==> config.mk <==
export PLATFORM = asap7
export DESIGN_NAME = instr_prefetch_unit
export DESIGN_NICKNAME = d
export VERILOG_FILES = /design/src/rtl/instr_prefetch_unit_pkg.sv /design/src/rtl/instr_prefetch_unit_fetch_fifo.sv /design/src/rtl/instr_prefetch_unit.sv
export SDC_FILE = /design/constraint.sdc
export NUM_CORES = 1
export LEC_CHECK = 0
export BUFFER_PORTS_ARGS = -buffer_cell BUFx2_ASAP7_75t_R
export CAP_MARGIN = 15
export CORE_AREA = 1 1 16 16.2
export CORNER = WC
export CTS_CLUSTER_DIAMETER = 10
export DETAILED_ROUTE_END_ITERATION = 16
export DIE_AREA = 0 0 17 17.2
export PLACE_DENSITY = 0.77
export SYNTH_ARGS = -nofsm -noshare
export SYNTH_HDL_FRONTEND = slang
export SYNTH_SLANG_ARGS = --single-unit
==> constraint.sdc <==
# times in ps, capacitances in fF
create_clock -name clk -period 650 [get_ports clk]
set_input_delay 65 -clock clk [delete_from_list [all_inputs] [get_ports clk]]
set_output_delay 65 -clock clk [all_outputs]
set_load 5 [all_outputs]
==> src/rtl/instr_prefetch_unit_pkg.sv <==
// Shared defaults for the instruction-fetch front end.
package riscp_pkg;
    localparam int DEF_INSTR_W = 16;
    localparam int DEF_PC_W    = 16;
    localparam int DEF_IMEM_AW = 11;
    // Wide all-ones pattern; users truncate it to their instruction width.
    localparam logic [63:0] NOP_INSTR = 64'hFFFF_FFFF_FFFF_FFFF;
endpackage

==> src/rtl/instr_prefetch_unit_fetch_fifo.sv <==
// First-word-fall-through queue holding {pc, instruction} pairs.
// A flush empties it in one cycle.
module fetch_fifo #(
    parameter int WIDTH = 32,
    parameter int DEPTH = 4
) (
    input  logic                     clk,
    input  logic                     reset,
    input  logic                     flush,
    input  logic                     push,
    input  logic [WIDTH-1:0]         push_data,
    input  logic                     pop,
    output logic                     head_valid,
    output logic [WIDTH-1:0]         head_data,
    output logic [$clog2(DEPTH):0]   count
);
    localparam int PTR_W = $clog2(DEPTH);
    localparam int CNT_W = PTR_W + 1;
    localparam logic [CNT_W-1:0] FULL_CNT = CNT_W'(DEPTH);

    logic [WIDTH-1:0] mem_r [DEPTH];
    logic [PTR_W-1:0] wr_ptr_r;
    logic [PTR_W-1:0] rd_ptr_r;
    logic [CNT_W-1:0] count_r;
    logic             do_push_s;
    logic             do_pop_s;

    // Pop of an empty queue is dropped; a push into a full queue only lands alongside a pop.
    always_comb begin
        do_pop_s  = pop && (count_r != {CNT_W{1'b0}});
        do_push_s = push && ((count_r != FULL_CNT) || do_pop_s);
    end

    // Pointer and occupancy bookkeeping.
    always_ff @(posedge clk) begin
        if (reset || flush) begin
            wr_ptr_r <= {PTR_W{1'b0}};
            rd_ptr_r <= {PTR_W{1'b0}};
            count_r  <= {CNT_W{1'b0}};
        end else begin
            if (do_push_s) wr_ptr_r <= wr_ptr_r + PTR_W'(1'b1);
            if (do_pop_s)  rd_ptr_r <= rd_ptr_r + PTR_W'(1'b1);
            case ({do_push_s, do_pop_s})
                2'b10:   count_r <= count_r + CNT_W'(1'b1);
                2'b01:   count_r <= count_r - CNT_W'(1'b1);
                default: count_r <= count_r;
            endcase
        end
    end

    // Entry storage.
    always_ff @(posedge clk) begin
        if (do_push_s) mem_r[wr_ptr_r] <= push_data;
    end

    assign head_valid = (count_r != {CNT_W{1'b0}});
    assign head_data  = mem_r[rd_ptr_r];
    assign count      = count_r;
endmodule

==> src/rtl/instr_prefetch_unit.sv <==
// Instruction prefetcher: credit-based fetch issue, redirect handling and
// a small FWFT queue in front of decode.
module instr_prefetch_unit
    import riscp_pkg::*;
#(
    parameter int              INSTR_W  = DEF_INSTR_W,
    parameter int              PC_W     = DEF_PC_W,
    parameter int              IMEM_AW  = DEF_IMEM_AW,
    parameter int              DEPTH    = 4,
    parameter logic [PC_W-1:0] RESET_PC = {PC_W{1'b0}}
) (
    input  logic                     clk,
    input  logic                     reset,
    input  logic                     redirect_valid,
    input  logic [PC_W-1:0]          redirect_pc,
    output logic                     imem_rd_en,
    output logic [IMEM_AW-1:0]       imem_addr,
    input  logic [INSTR_W-1:0]       imem_rdata,
    output logic                     instr_valid,
    input  logic                     instr_ready,
    output logic [INSTR_W-1:0]       instr,
    output logic [PC_W-1:0]          instr_pc,
    output logic [$clog2(DEPTH):0]   queue_count
);
    localparam int CNT_W = $clog2(DEPTH) + 1;
    localparam logic [CNT_W:0]     CREDIT_LIMIT = (CNT_W + 1)'(DEPTH);
    localparam logic [INSTR_W-1:0] NOP = INSTR_W'(NOP_INSTR);

    logic [PC_W-1:0]         fpc_r;
    logic [PC_W-1:0]         ret_pc_r;
    logic                    inflight_r;
    logic                    ret_oob_r;
    logic                    pop_s;
    logic                    push_s;
    logic                    issue_s;
    logic                    oob_s;
    logic                    head_valid_s;
    logic [CNT_W-1:0]        count_s;
    logic [CNT_W:0]          used_s;
    logic [INSTR_W-1:0]      ret_instr_s;
    logic [PC_W+INSTR_W-1:0] push_data_s;
    logic [PC_W+INSTR_W-1:0] head_data_s;

    // Issue only when queued entries plus the pending return still leave a free slot.
    always_comb begin
        pop_s  = instr_valid && instr_ready;
        used_s = {1'b0, count_s} + {{CNT_W{1'b0}}, inflight_r} - {{CNT_W{1'b0}}, pop_s};
        oob_s  = (fpc_r[PC_W-1:IMEM_AW] != {(PC_W - IMEM_AW){1'b0}});
        issue_s    = !reset && !redirect_valid && (used_s < CREDIT_LIMIT);
        imem_rd_en = issue_s && !oob_s;
        if (imem_rd_en) begin
            imem_addr = fpc_r[IMEM_AW-1:0];
        end else begin
            imem_addr = {IMEM_AW{1'b0}};
        end
        if (ret_oob_r) begin
            ret_instr_s = NOP;
        end else begin
            ret_instr_s = imem_rdata;
        end
        push_s      = inflight_r && !redirect_valid;
        push_data_s = {ret_pc_r, ret_instr_s};
    end

    // Decode-facing view of the queue head; reads as empty while reset is held.
    always_comb begin
        if (reset || !head_valid_s) begin
            instr_valid = 1'b0;
            instr       = {INSTR_W{1'b0}};
            instr_pc    = {PC_W{1'b0}};
        end else begin
            instr_valid = 1'b1;
            instr       = head_data_s[INSTR_W-1:0];
            instr_pc    = head_data_s[PC_W+INSTR_W-1:INSTR_W];
        end
        if (reset) begin
            queue_count = {CNT_W{1'b0}};
        end else begin
            queue_count = count_s;
        end
    end

    // Fetch PC and the one-deep record of the fetch awaiting its memory return.
    always_ff @(posedge clk) begin
        if (reset) begin
            fpc_r      <= RESET_PC;
            inflight_r <= 1'b0;
            ret_pc_r   <= {PC_W{1'b0}};
            ret_oob_r  <= 1'b0;
        end else if (redirect_valid) begin
            fpc_r      <= redirect_pc;
            inflight_r <= 1'b0;
        end else begin
            inflight_r <= issue_s;
            if (issue_s) begin
                fpc_r     <= fpc_r + PC_W'(1'b1);
                ret_pc_r  <= fpc_r;
                ret_oob_r <= oob_s;
            end
        end
    end

    fetch_fifo #(
        .WIDTH (PC_W + INSTR_W),
        .DEPTH (DEPTH)
    ) u_fetch_fifo (
        .clk        (clk),
        .reset      (reset),
        .flush      (redirect_valid),
        .push       (push_s),
        .push_data  (push_data_s),
        .pop        (pop_s),
        .head_valid (head_valid_s),
        .head_data  (head_data_s),
        .count      (count_s)
    );
endmodule

# == Yosys cells after proc, flatten, opt, wreduce, memory -nomap -nowiden ==
# Memory sizes are Yosys's and may differ from the RTL's. A register that Yosys moved wholly into a read port is not among the register bits.
# Cells that the tools add are included.
# totals
register_bits,41
word_cells,53
ram_bits,128
input_bits,36
output_inout_bits,48
memories,1
# mem_list
memory,depth,word_bits,rd,rd_clocked_by_memory_dff,wr,line,rtl
u_fetch_fifo.mem_r,4,32,1,1,1,instr_prefetch_unit_fetch_fifo.sv:21,logic [WIDTH-1:0] mem_r [DEPTH];
# classes
n_eq_ne,3
add_sub_neg,7
bitwise_logic,1
n_lt_le_gt_ge,1
muxes,13
reduce_logical,20
# op_table
operator,count
two-way mux 16 bit,5
adder 16 x 1 -> 16 bit (second input constant),1
two-way mux 11 bit,1
logical AND 1 bit,7
one-hot mux 3 bit (2 select lines),1
nonzero test 5 bit,1
adder 2 x 1 -> 2 bit (second input constant),2
adder 3 x 1 -> 4 bit,1
zero test 1 bit,4
less-than comparator 4 x 3 -> 1 bit (second input constant),1
two-way mux 2 bit,2
nonzero test 2 bit,2
subtractor 4 x 1 -> 4 bit,1
adder 3 x 1 -> 3 bit (second input constant),1
logical OR 1 bit,3
two-way mux 1 bit,3
two-way mux 3 bit,1
inequality test 3 bit (second input constant),1
nonzero test 3 bit,1
subtractor 3 x 1 -> 3 bit (second input constant),1
== test 2 x 1 -> 1 bit (second input constant),1
== test 2 bit (second input constant),1
AND reduction 2 bit,1
OR reduction 2 bit,1
inverter 1 bit,1

# == Depth between registers and ports, before layout ==
# Gate-level depths: netlist of run 1.
# depth
word_depth,10
ltp_mapped,9
depth_no_buf,6

# == Cells and area by module ==
# Synthesis of run 1 repeated with hierarchy kept, for this count alone.
# hier_totals
hier_cells,1145
area_unflattened_um2,132.838
# modules_own_cells
module,cells_per_inst,seq_area_each_um2,area_per_inst_um2,n_inst
fetch_fifo,787,39.949,94.726,1
instr_prefetch_unit,358,9.914,38.112,1

# == Worst setup path before layout of run 1 ==
# No wires, ideal clock.
# synth_path
kind,reg-to-output
startpoint,"register u_fetch_fifo.count_r[2], in the netlist u_fetch_fifo.count[2]"
endpoint,output imem_addr[6]
stages_incl_launch_ff,9
t_arrival_ps,413.6
setup_slack_ps,171.4
t_required_ps,585.0
path_cell_list,DFFHQNx1 BUFx6f OA21x2 AO221x1 NAND3x2 INVx2 BUFx2 BUFx3 AND3x1
# synth_via
elab_chain_cells,10
# synth_rtl
item,line,rtl
from (decl),instr_prefetch_unit_fetch_fifo.sv:24,logic [CNT_W-1:0] count_r;
from (signal assigned),instr_prefetch_unit_fetch_fifo.sv:39,count_r <= {CNT_W{1'b0}};
from (signal assigned),instr_prefetch_unit_fetch_fifo.sv:44,2'b10: count_r <= count_r + CNT_W'(1'b1);
from (signal assigned),instr_prefetch_unit_fetch_fifo.sv:45,2'b01: count_r <= count_r - CNT_W'(1'b1);
nonzero test 3 bit,instr_prefetch_unit_fetch_fifo.sv:56,assign head_valid = (count_r != {CNT_W{1'b0}});
zero test 1 bit,instr_prefetch_unit.sv:67,if (reset || !head_valid_s) begin
logical OR 1 bit,instr_prefetch_unit.sv:67,
two-way mux 1 bit,instr_prefetch_unit.sv:67,
logical AND 1 bit,instr_prefetch_unit.sv:46,pop_s = instr_valid && instr_ready;
subtractor 4 x 1 -> 4 bit (*),instr_prefetch_unit.sv:47,"used_s = {1'b0, count_s} + {{CNT_W{1'b0}}, inflight_r} - {{CNT_W{1'b0}}, pop_s};"
less-than comparator 4 x 3 -> 1 bit (*),instr_prefetch_unit.sv:49,issue_s = !reset && !redirect_valid && (used_s < CREDIT_LIMIT);
logical AND 1 bit (*),instr_prefetch_unit.sv:49,
logical AND 1 bit (*),instr_prefetch_unit.sv:50,imem_rd_en = issue_s && !oob_s;
two-way mux 11 bit (*),instr_prefetch_unit.sv:51,if (imem_rd_en) begin
to (decl),instr_prefetch_unit.sv:17,"output logic [IMEM_AW-1:0] imem_addr,"
# Mark *: on every way between the ends. The rest lies on a longest branch, timed or not.

# == Worst setup path after layout of run 1 ==
# layout_path
startpoint,"register u_fetch_fifo.count_r[1], in the netlist u_fetch_fifo.count[1]"
endpoint,output imem_rd_en
# layout_via
elab_chain_cells,9
# layout_rtl
item,line,rtl
nonzero test 3 bit,instr_prefetch_unit_fetch_fifo.sv:56,
zero test 1 bit,instr_prefetch_unit.sv:67,
logical OR 1 bit,instr_prefetch_unit.sv:67,
two-way mux 1 bit,instr_prefetch_unit.sv:67,
logical AND 1 bit,instr_prefetch_unit.sv:46,
subtractor 4 x 1 -> 4 bit (*),instr_prefetch_unit.sv:47,
less-than comparator 4 x 3 -> 1 bit (*),instr_prefetch_unit.sv:49,
logical AND 1 bit (*),instr_prefetch_unit.sv:49,
logical AND 1 bit (*),instr_prefetch_unit.sv:50,
to (decl),instr_prefetch_unit.sv:16,"output logic imem_rd_en,"
# Marks and branches as above.

==> results of run 1 <==
cell type report:
cell class              count  area [um^2]
well taps                 112         3.27
fillers                  1167         92.7
inverters                  93         4.10
clock buffers              27         5.12
repair buffers            122         9.39
clock inverters             3        0.219
multi-input cells         608         61.5
flip-flops and latches    171         49.9
power by group:
group / switching, mW / internal (mW)
Sequential: 0.0181 / 0.277
Clock: 0.0860 / 0.127
Combinational: 0.0347 / 0.0521
metal layers:
metal | global-route usage (%) | routed length, um
M7 | 0 | 0
M6 | 0 | 0
M5 | 1.88 | 37
M4 | 2.69 | 182
M3 | 18.0 | 1060
M2 | 23.1 | 937
final timing paths:
kind | cells after the start | slack (ps) | startpoint | endpoint
hold reg to reg | 1 | 95 | fpc_r[6]$_SDFFE_PP0P_ | ret_pc_r[6]$_SDFFE_PP0P_
hold / removal | 3 | 8 | redirect_valid | u_fetch_fifo.count[0]$_SDFFE_PP0P_
setup / recovery | 7 | 24 | u_fetch_fifo.count[1]$_SDFFE_PP0P_ | imem_rd_en
setup reg to reg | 6 | 97 | u_fetch_fifo.count[1]$_SDFFE_PP0P_ | u_fetch_fifo.mem_r[3][28]$_DFFE_PP_
cell usage in the layout, fill, tap and decap left out, types with 2 or more instances in the layout:
| cell | count |
|---|---|
| AND2x2 | 73 |
| BUFx3 | 3 |
| OR4x1 | 10 |
| OR3x1 | 10 |
| AO32x1 | 13 |
| BUFx4f | 3 |
| OA211x2 | 78 |
| AOI21x1 | 70 |
| NOR2x1 | 14 |
| NAND2x1 | 115 |
| AO21x1 | 22 |
| OAI21x1 | 3 |
| AO31x2 | 2 |
| OA21x2 | 99 |
| OAI22x1 | 6 |
| AO221x1 | 2 |
| BUFx5 | 2 |
| NOR2x2 | 2 |
| INVx3 | 4 |
| BUFx6f | 5 |
| BUFx2 | 114 |
| INVx1 | 92 |
| AND3x1 | 23 |
| BUFx10 | 20 |
| OR2x2 | 53 |
| DFFHQNx1 | 169 |
state kept, by name (all words and copies together), names as in the netlist, named ones only:
signal	cells
u_fetch_fifo.mem_r	128
ret_pc_r	16
fpc_r	16
u_fetch_fifo.wr_ptr_r	2
u_fetch_fifo.count	3
u_fetch_fifo.rd_ptr_r	2
inflight_r	1
ret_oob_r	1
cell families after synthesis:
logic type             after synthesis  share of synthesized area (%)
flip-flops                         171                           40.3
buffers and inverters              195                           10.0
AND/OR/NAND/NOR                    305                           22.0
AO/OA/AOI/OAI                      301                           27.4
XOR/XNOR                             2                          0.259
per-stage QoR:
| stage | instances | power (mW) |
|---|---|---|
| 2_1_floorplan | 974 | 0.383 |
| 3_3_place_gp | 1087 | 0.388 |
| 3_5_place_dp | 1087 | 0.389 |
| 4_1_cts | 1136 | 0.598 |
| 5_1_grt | 1136 | 0.611 |
| 6_report | 1136 | 0.597 |
what timing repair did:
action | 4_1_cts | 5_1_grt
hold endpoints to repair | 17 | 0
gates resized for setup | 1 | 1
gates cloned | 0 | 0
endpoints found under the setup margin | 1 | 2
hold buffers | 19 | 0
worst max-delay path, delay by kind of cell, from the launching register on:
kind	cells	cell delay (ps)
flip-flops	1	130
AO/OA/AOI/OAI	2	107
buffers and inverters	3	113
AND/OR/NAND/NOR	2	80
==> flow_metrics.env, run 1 <==
export IMPL_worstPathArrival_ps=561
export IMPL_clkTransAtPathRegs_ps=24
export IMPL_status="finished clean"
export IMPL_syn_inst=974
export IMPL_fmax_ghz=1.60
export IMPL_cp_data_required_time_ps=585
export IMPL_async_reset_ff_share_pct=0
export IMPL_synth_main_ff_cell="DFFHQNx1"
export IMPL_maxCapViolations=0
export IMPL_start_kind="flop"
export IMPL_tns_ps=0
export IMPL_area_delta_synth_final_pct=7.83
export IMPL_place_area_um2=127
export IMPL_final_core_util_pct=59.0
export IMPL_wl_per_cell_um=1.95
export IMPL_powerDensity_nw_per_um2=4470
export IMPL_crit_type="flop to output pin"
export IMPL_min_period_ps=626
export IMPL_yosysTopAreaCell="DFFHQNx1"
export IMPL_io_buffers=83
export IMPL_netlist_area_um2=124
export IMPL_synth_net_count=1010
export IMPL_tightest_slew_ps=243
export IMPL_yosysUniqueCellTypes=38
export IMPL_leakage_nw=1750
export IMPL_diodes=0
export IMPL_hp_class="input port to flop"
export IMPL_finClkSkew_ps=8.15
export IMPL_dpl_worst_slack_ps=101
export IMPL_yosysWarnings=1
export IMPL_clock_sinks=171
export IMPL_grt_ovfl_total=0
export IMPL_die_x_um=17
export IMPL_vias=8175
export IMPL_final_setup_viol_count=0
export IMPL_drtAntennaViolNets=0
export IMPL_irDropWorstVdd_mv=1.61
export IMPL_worst_slack_ps=23.8
export IMPL_hold_violations=0
export IMPL_chipHeight_um=17.2
export IMPL_yosys_top_cells_area="DFFHQNx1 40%, OA21x2 8.2%, NAND2x1 8.1%"
export IMPL_grt_max_degree=49
export IMPL_path_max_fanout=31
export IMPL_io_pin_count=84
export IMPL_ys_ff_latch=171
export IMPL_grt_util_all_layers_pct=9.30
export IMPL_maxSlewHeadroom_pct=24.1
export IMPL_grt_pass1_vias=7433
export IMPL_avgSynthCellArea_um2=0.127
export IMPL_cts_setup_buffers=0
export IMPL_synth_top_cell_area_share_pct=40.3
export IMPL_seq_area_frac_synth_pct=40.3
export IMPL_die_area_um2=292
export IMPL_h_tree_depth=4
export IMPL_fin_hold_ws_ps=7.97
export IMPL_crit_chain="OA21x2, AO221x1, NAND3x2, INVx3, NAND2x1, INVx1, BUFx2"
export IMPL_slowest_stage="DFFHQNx2"
export IMPL_drive_gt1_share_pct=45.7
export IMPL_detailed_place_hpwl_um=1420
export IMPL_core_um2=226
export IMPL_firstDrtPassIters=4
export IMPL_cts_buffers=17
export IMPL_cts_buffer_depth=2
export IMPL_place_congestion=0.536
export IMPL_first_iter_violations=212
export IMPL_clockRootBuffer="BUFx4"
export IMPL_synthTopCellsByCount="171 x DFFHQNx1, 115 x NAND2x1, 99 x OA21x2"
export IMPL_start_util_pct=54.7
export IMPL_drcViolationCount=0
export IMPL_design_area_um2=133
export IMPL_post_drt_via_cell_ratio=7.20
export IMPL_routed_wl_um=2220
export IMPL_cpPeakStageDelay_ps=130
export IMPL_grt_pass1_wl_um=3580
export IMPL_report_final_slew_viol_count=0
export IMPL_rsz0062_at_grt="no"
export IMPL_yosysMostFrequentCell="DFFHQNx1"
export IMPL_finalCritPeriodShare_pct=96.3
export IMPL_rows=56
export IMPL_clk_latency_ps=124
export IMPL_tritoncts="built"
export IMPL_crit_path_end_kind="output pin"
export IMPL_nNetsFinal=1049
Power figures use the tool's default switching activity.
==> inputs of run 2 (changes only) <==
- ABC_AREA: not set -> 1
- CAP_MARGIN: 15 -> 5
- CORE_AREA: 1 1 16 16.2 -> 1 1 15.6 15.8
- DIE_AREA: 0 0 17 17.2 -> 0 0 16.6 16.8
==> run 2 against run 1 <==
  * Total power grew 2.1%
  * Highest routed layer unchanged
  * Setup slack improved by 15 ps
  * First-iteration DRC count shrank 24%
  * Largest power group unchanged
  * Sequential share of layout area increased by 0.83 points
  * Worst hold slack worse by 2.9 ps
==> flow_metrics.env, run 2 <==
export IMPL_irDropWorstVdd_mv=2.16
export IMPL_critPathBufInv=2
export IMPL_cts_buffer_depth=2
export IMPL_wl_per_cell_um=1.85
export IMPL_syn_inst=912
export IMPL_m3_usage_pct=17.9
export IMPL_detailed_place_hpwl_um=1320
export IMPL_vias=7837
export IMPL_final_cell_mix="252 x AO21x1, 169 x DFFHQNx1, 146 x NOR2x1"
export IMPL_reg_top3="u_fetch_fifo.mem_r x128, fpc_r x16, ret_pc_r x16"
export IMPL_finClkSkew_ps=8.21
export IMPL_crit_start="u_fetch_fifo.count[0]$_SDFFE_PP0P_"
export IMPL_grt_max_degree=65
export IMPL_yosysTopAreaCell="DFFHQNx1"
export IMPL_cts_buffers=17
export IMPL_crit_top_cell="NAND2x2"
export IMPL_maxCapViolations=0
export IMPL_fmax_ghz=1.64
export IMPL_h_tree_depth=4
export IMPL_place_area_um2=122
export IMPL_final_common_cell="AO21x1"
export IMPL_largest_reg_flops=128
export IMPL_multi_input_comb_area_um2=57.7
export IMPL_place_congestion=0.537
export IMPL_min_period_ps=611
export IMPL_drive_gt1_share_pct=23.9
export IMPL_yosysMostFrequentCell="AO21x1"
export IMPL_busiest_layer="M2"
export IMPL_n_fill_cell=1122
export IMPL_die_x_um=16.6
export IMPL_hold_violations=0
export IMPL_crit_chain="NAND2x2, OA21x2, NAND2x2, AOI21x1, BUFx10, AND3x1, BUFx2"
export IMPL_netlist_area_um2=117
export IMPL_synthTopCellsByCount="252 x AO21x1, 171 x DFFHQNx1, 146 x NOR2x1"
export IMPL_cp_data_required_time_ps=585
export IMPL_clockRootBuffer="BUFx4"
export IMPL_design_area_um2=131
export IMPL_io_buffers=83
export IMPL_r2r_start="u_fetch_fifo.count[0]$_SDFFE_PP0P_"
export IMPL_tns_ps=0
export IMPL_first_iter_violations=161
export IMPL_nNetsFinal=1036
export IMPL_clock_sinks=171
export IMPL_crit_path_end_kind="output pin"
export IMPL_clk_latency_ps=125
export IMPL_start_kind="flop"
export IMPL_diodes=0
export IMPL_finalCritPeriodShare_pct=94.0
export IMPL_worstPathArrival_ps=546
export IMPL_post_drt_via_cell_ratio=7.00
export IMPL_slowest_stage="DFFHQNx1"
export IMPL_synth_top_cell_area_share_pct=42.6
export IMPL_tightest_slew_ps=215
export IMPL_maxSlewHeadroom_pct=32.9
export IMPL_synth_main_ff_cell="DFFHQNx1"
export IMPL_yosysWarnings=1
export IMPL_path_max_fanout=33
export IMPL_grt_pass1_wl_um=3440
export IMPL_avgSynthCellArea_um2=0.128
export IMPL_clkTransAtPathRegs_ps=24
export IMPL_hp_class="input port to flop"
export IMPL_drcViolationCount=0
export IMPL_firstDrtPassIters=3
export IMPL_rsz0062_at_grt="no"
export IMPL_largest_register="u_fetch_fifo.mem_r"
export IMPL_tritoncts="built"
export IMPL_leakage_nw=1660
export IMPL_synth_net_count=948
export IMPL_crit_type="flop to output pin"
export IMPL_final_core_util_pct=61.6
export IMPL_rows=54
export IMPL_seq_area_frac_synth_pct=42.6
export IMPL_async_reset_ff_share_pct=0
export IMPL_area_delta_synth_final_pct=11.5
export IMPL_start_util_pct=55.3
export IMPL_status="finished clean"
export IMPL_routed_wl_um=2080
export IMPL_yosys_top_cells_area="DFFHQNx1 43%, AO21x1 19%, NOR2x1 11%"
export IMPL_crit_family="simple AND/OR/NAND/NOR gates"
export IMPL_min_from="imem_rdata[4]"
export IMPL_grt_ovfl_total=0
export IMPL_report_final_slew_viol_count=0
export IMPL_regArea_um2=49.9
export IMPL_cpPeakStageDelay_ps=101
export IMPL_final_setup_viol_count=0
export IMPL_grtUsagem2_pct=22.1
export IMPL_core_um2=212
export IMPL_yosysUniqueCellTypes=30
export IMPL_drtAntennaViolNets=0
export IMPL_powerDensity_nw_per_um2=4670
export IMPL_grt_util_all_layers_pct=9.24
export IMPL_grt_pass1_vias=7289
export IMPL_io_pin_count=84
export IMPL_chipHeight_um=16.8
export IMPL_die_area_um2=279
export IMPL_ys_ff_latch=171
export IMPL_use_m4_pct=2.99
export IMPL_fin_hold_ws_ps=5.05
==> run 2: cell types whose count changed in the layout (fill, tap and decap cells not counted), sizes merged, moves of 13 or more <==
cell   before  now
NOR2       16  148
AOI21      70   52
OR2        53    2
AO32       13    0
AND2       73   11
OA211      78    1
OA21       99   36
AO21       22  259
BUF       149  162
NAND2     115   34
INV        96   73
==> run 2: per-layer routing <==
metal / wire, um / vias up
M7: 0 / -
M6: 0 / 0
M5: 46 / 0
M4: 172 / 55
M3: 989 / 331
M2: 867 / 4241
M1: - / 3210
==> run 2: worst register-to-register path, stage delays in order, from the launching register on <==
cell	delay (ps)
DFFHQNx1	101
NAND2x2	43
OA21x2	54
NAND2x2	30
AOI21x1	50
AND3x1	57
BUFx2	111
NOR2x1	52
AO21x1	41
==> run 2: logic make-up (layout without fill, tap and decap cells) <==
| group | Yosys count | count (layout) | synth area share [%] |
|---|---|---|---|
| compound gates | 374 | 374 | 30.8 |
| simple gates | 226 | 226 | 17.7 |
| flops | 171 | 171 | 42.6 |
| buf+inv | 135 | 235 | 8.07 |
| xor+xnor | 6 | 6 | 0.822 |
==> run 2: stage by stage <==
step | cells | worst slack [ps] | total power [mW]
after floorplan | 912 | 161 | 0.367
after global placement | 1057 | 122 | 0.376
after detailed placement | 1057 | 112 | 0.377
after CTS | 1118 | 13.2 | 0.611
after global routing | 1120 | 23.5 | 0.624
final | 1120 | 38.7 | 0.610
==> run 2: final timing paths <==
kind | slack (ps) | depth (start not counted) | endpoint
min | 5 | 4 | u_fetch_fifo.mem_r[0][4]$_DFFE_PP_
min reg2reg | 90 | 1 | ret_oob_r$_SDFFE_PP0P_
max | 39 | 7 | imem_addr[5]
max reg2reg | 103 | 8 | u_fetch_fifo.mem_r[0][8]$_DFFE_PP_
==> run 2: power breakdown <==
part / total [mW] / switching [mW] / internal (mW)
logic: 0.0821 / 0.0380 / 0.0431
clock network: 0.238 / 0.0901 / 0.148
registers: 0.290 / 0.0129 / 0.276
total: 0.610 / 0.141 / 0.467
==> run 2: area by class of cell <==
type,instances,area share [%]
Tap cell,108,2.41
Inverter,68,2.36
Sequential cell,171,38.2
Clock inverter,5,0.324
Clock buffer,26,4.37
Multi-Input combinational cell,606,44.2
Timing Repair Buffer,136,8.09
==> run 2: repair_timing <==
action                                 4_1_cts  5_1_grt
endpoints found under the hold margin       21        1
setup endpoints to repair                   12       12
setup buffers                                0        1
pin swaps                                    0        1
resized for setup                            4        1
hold buffers                                30        1
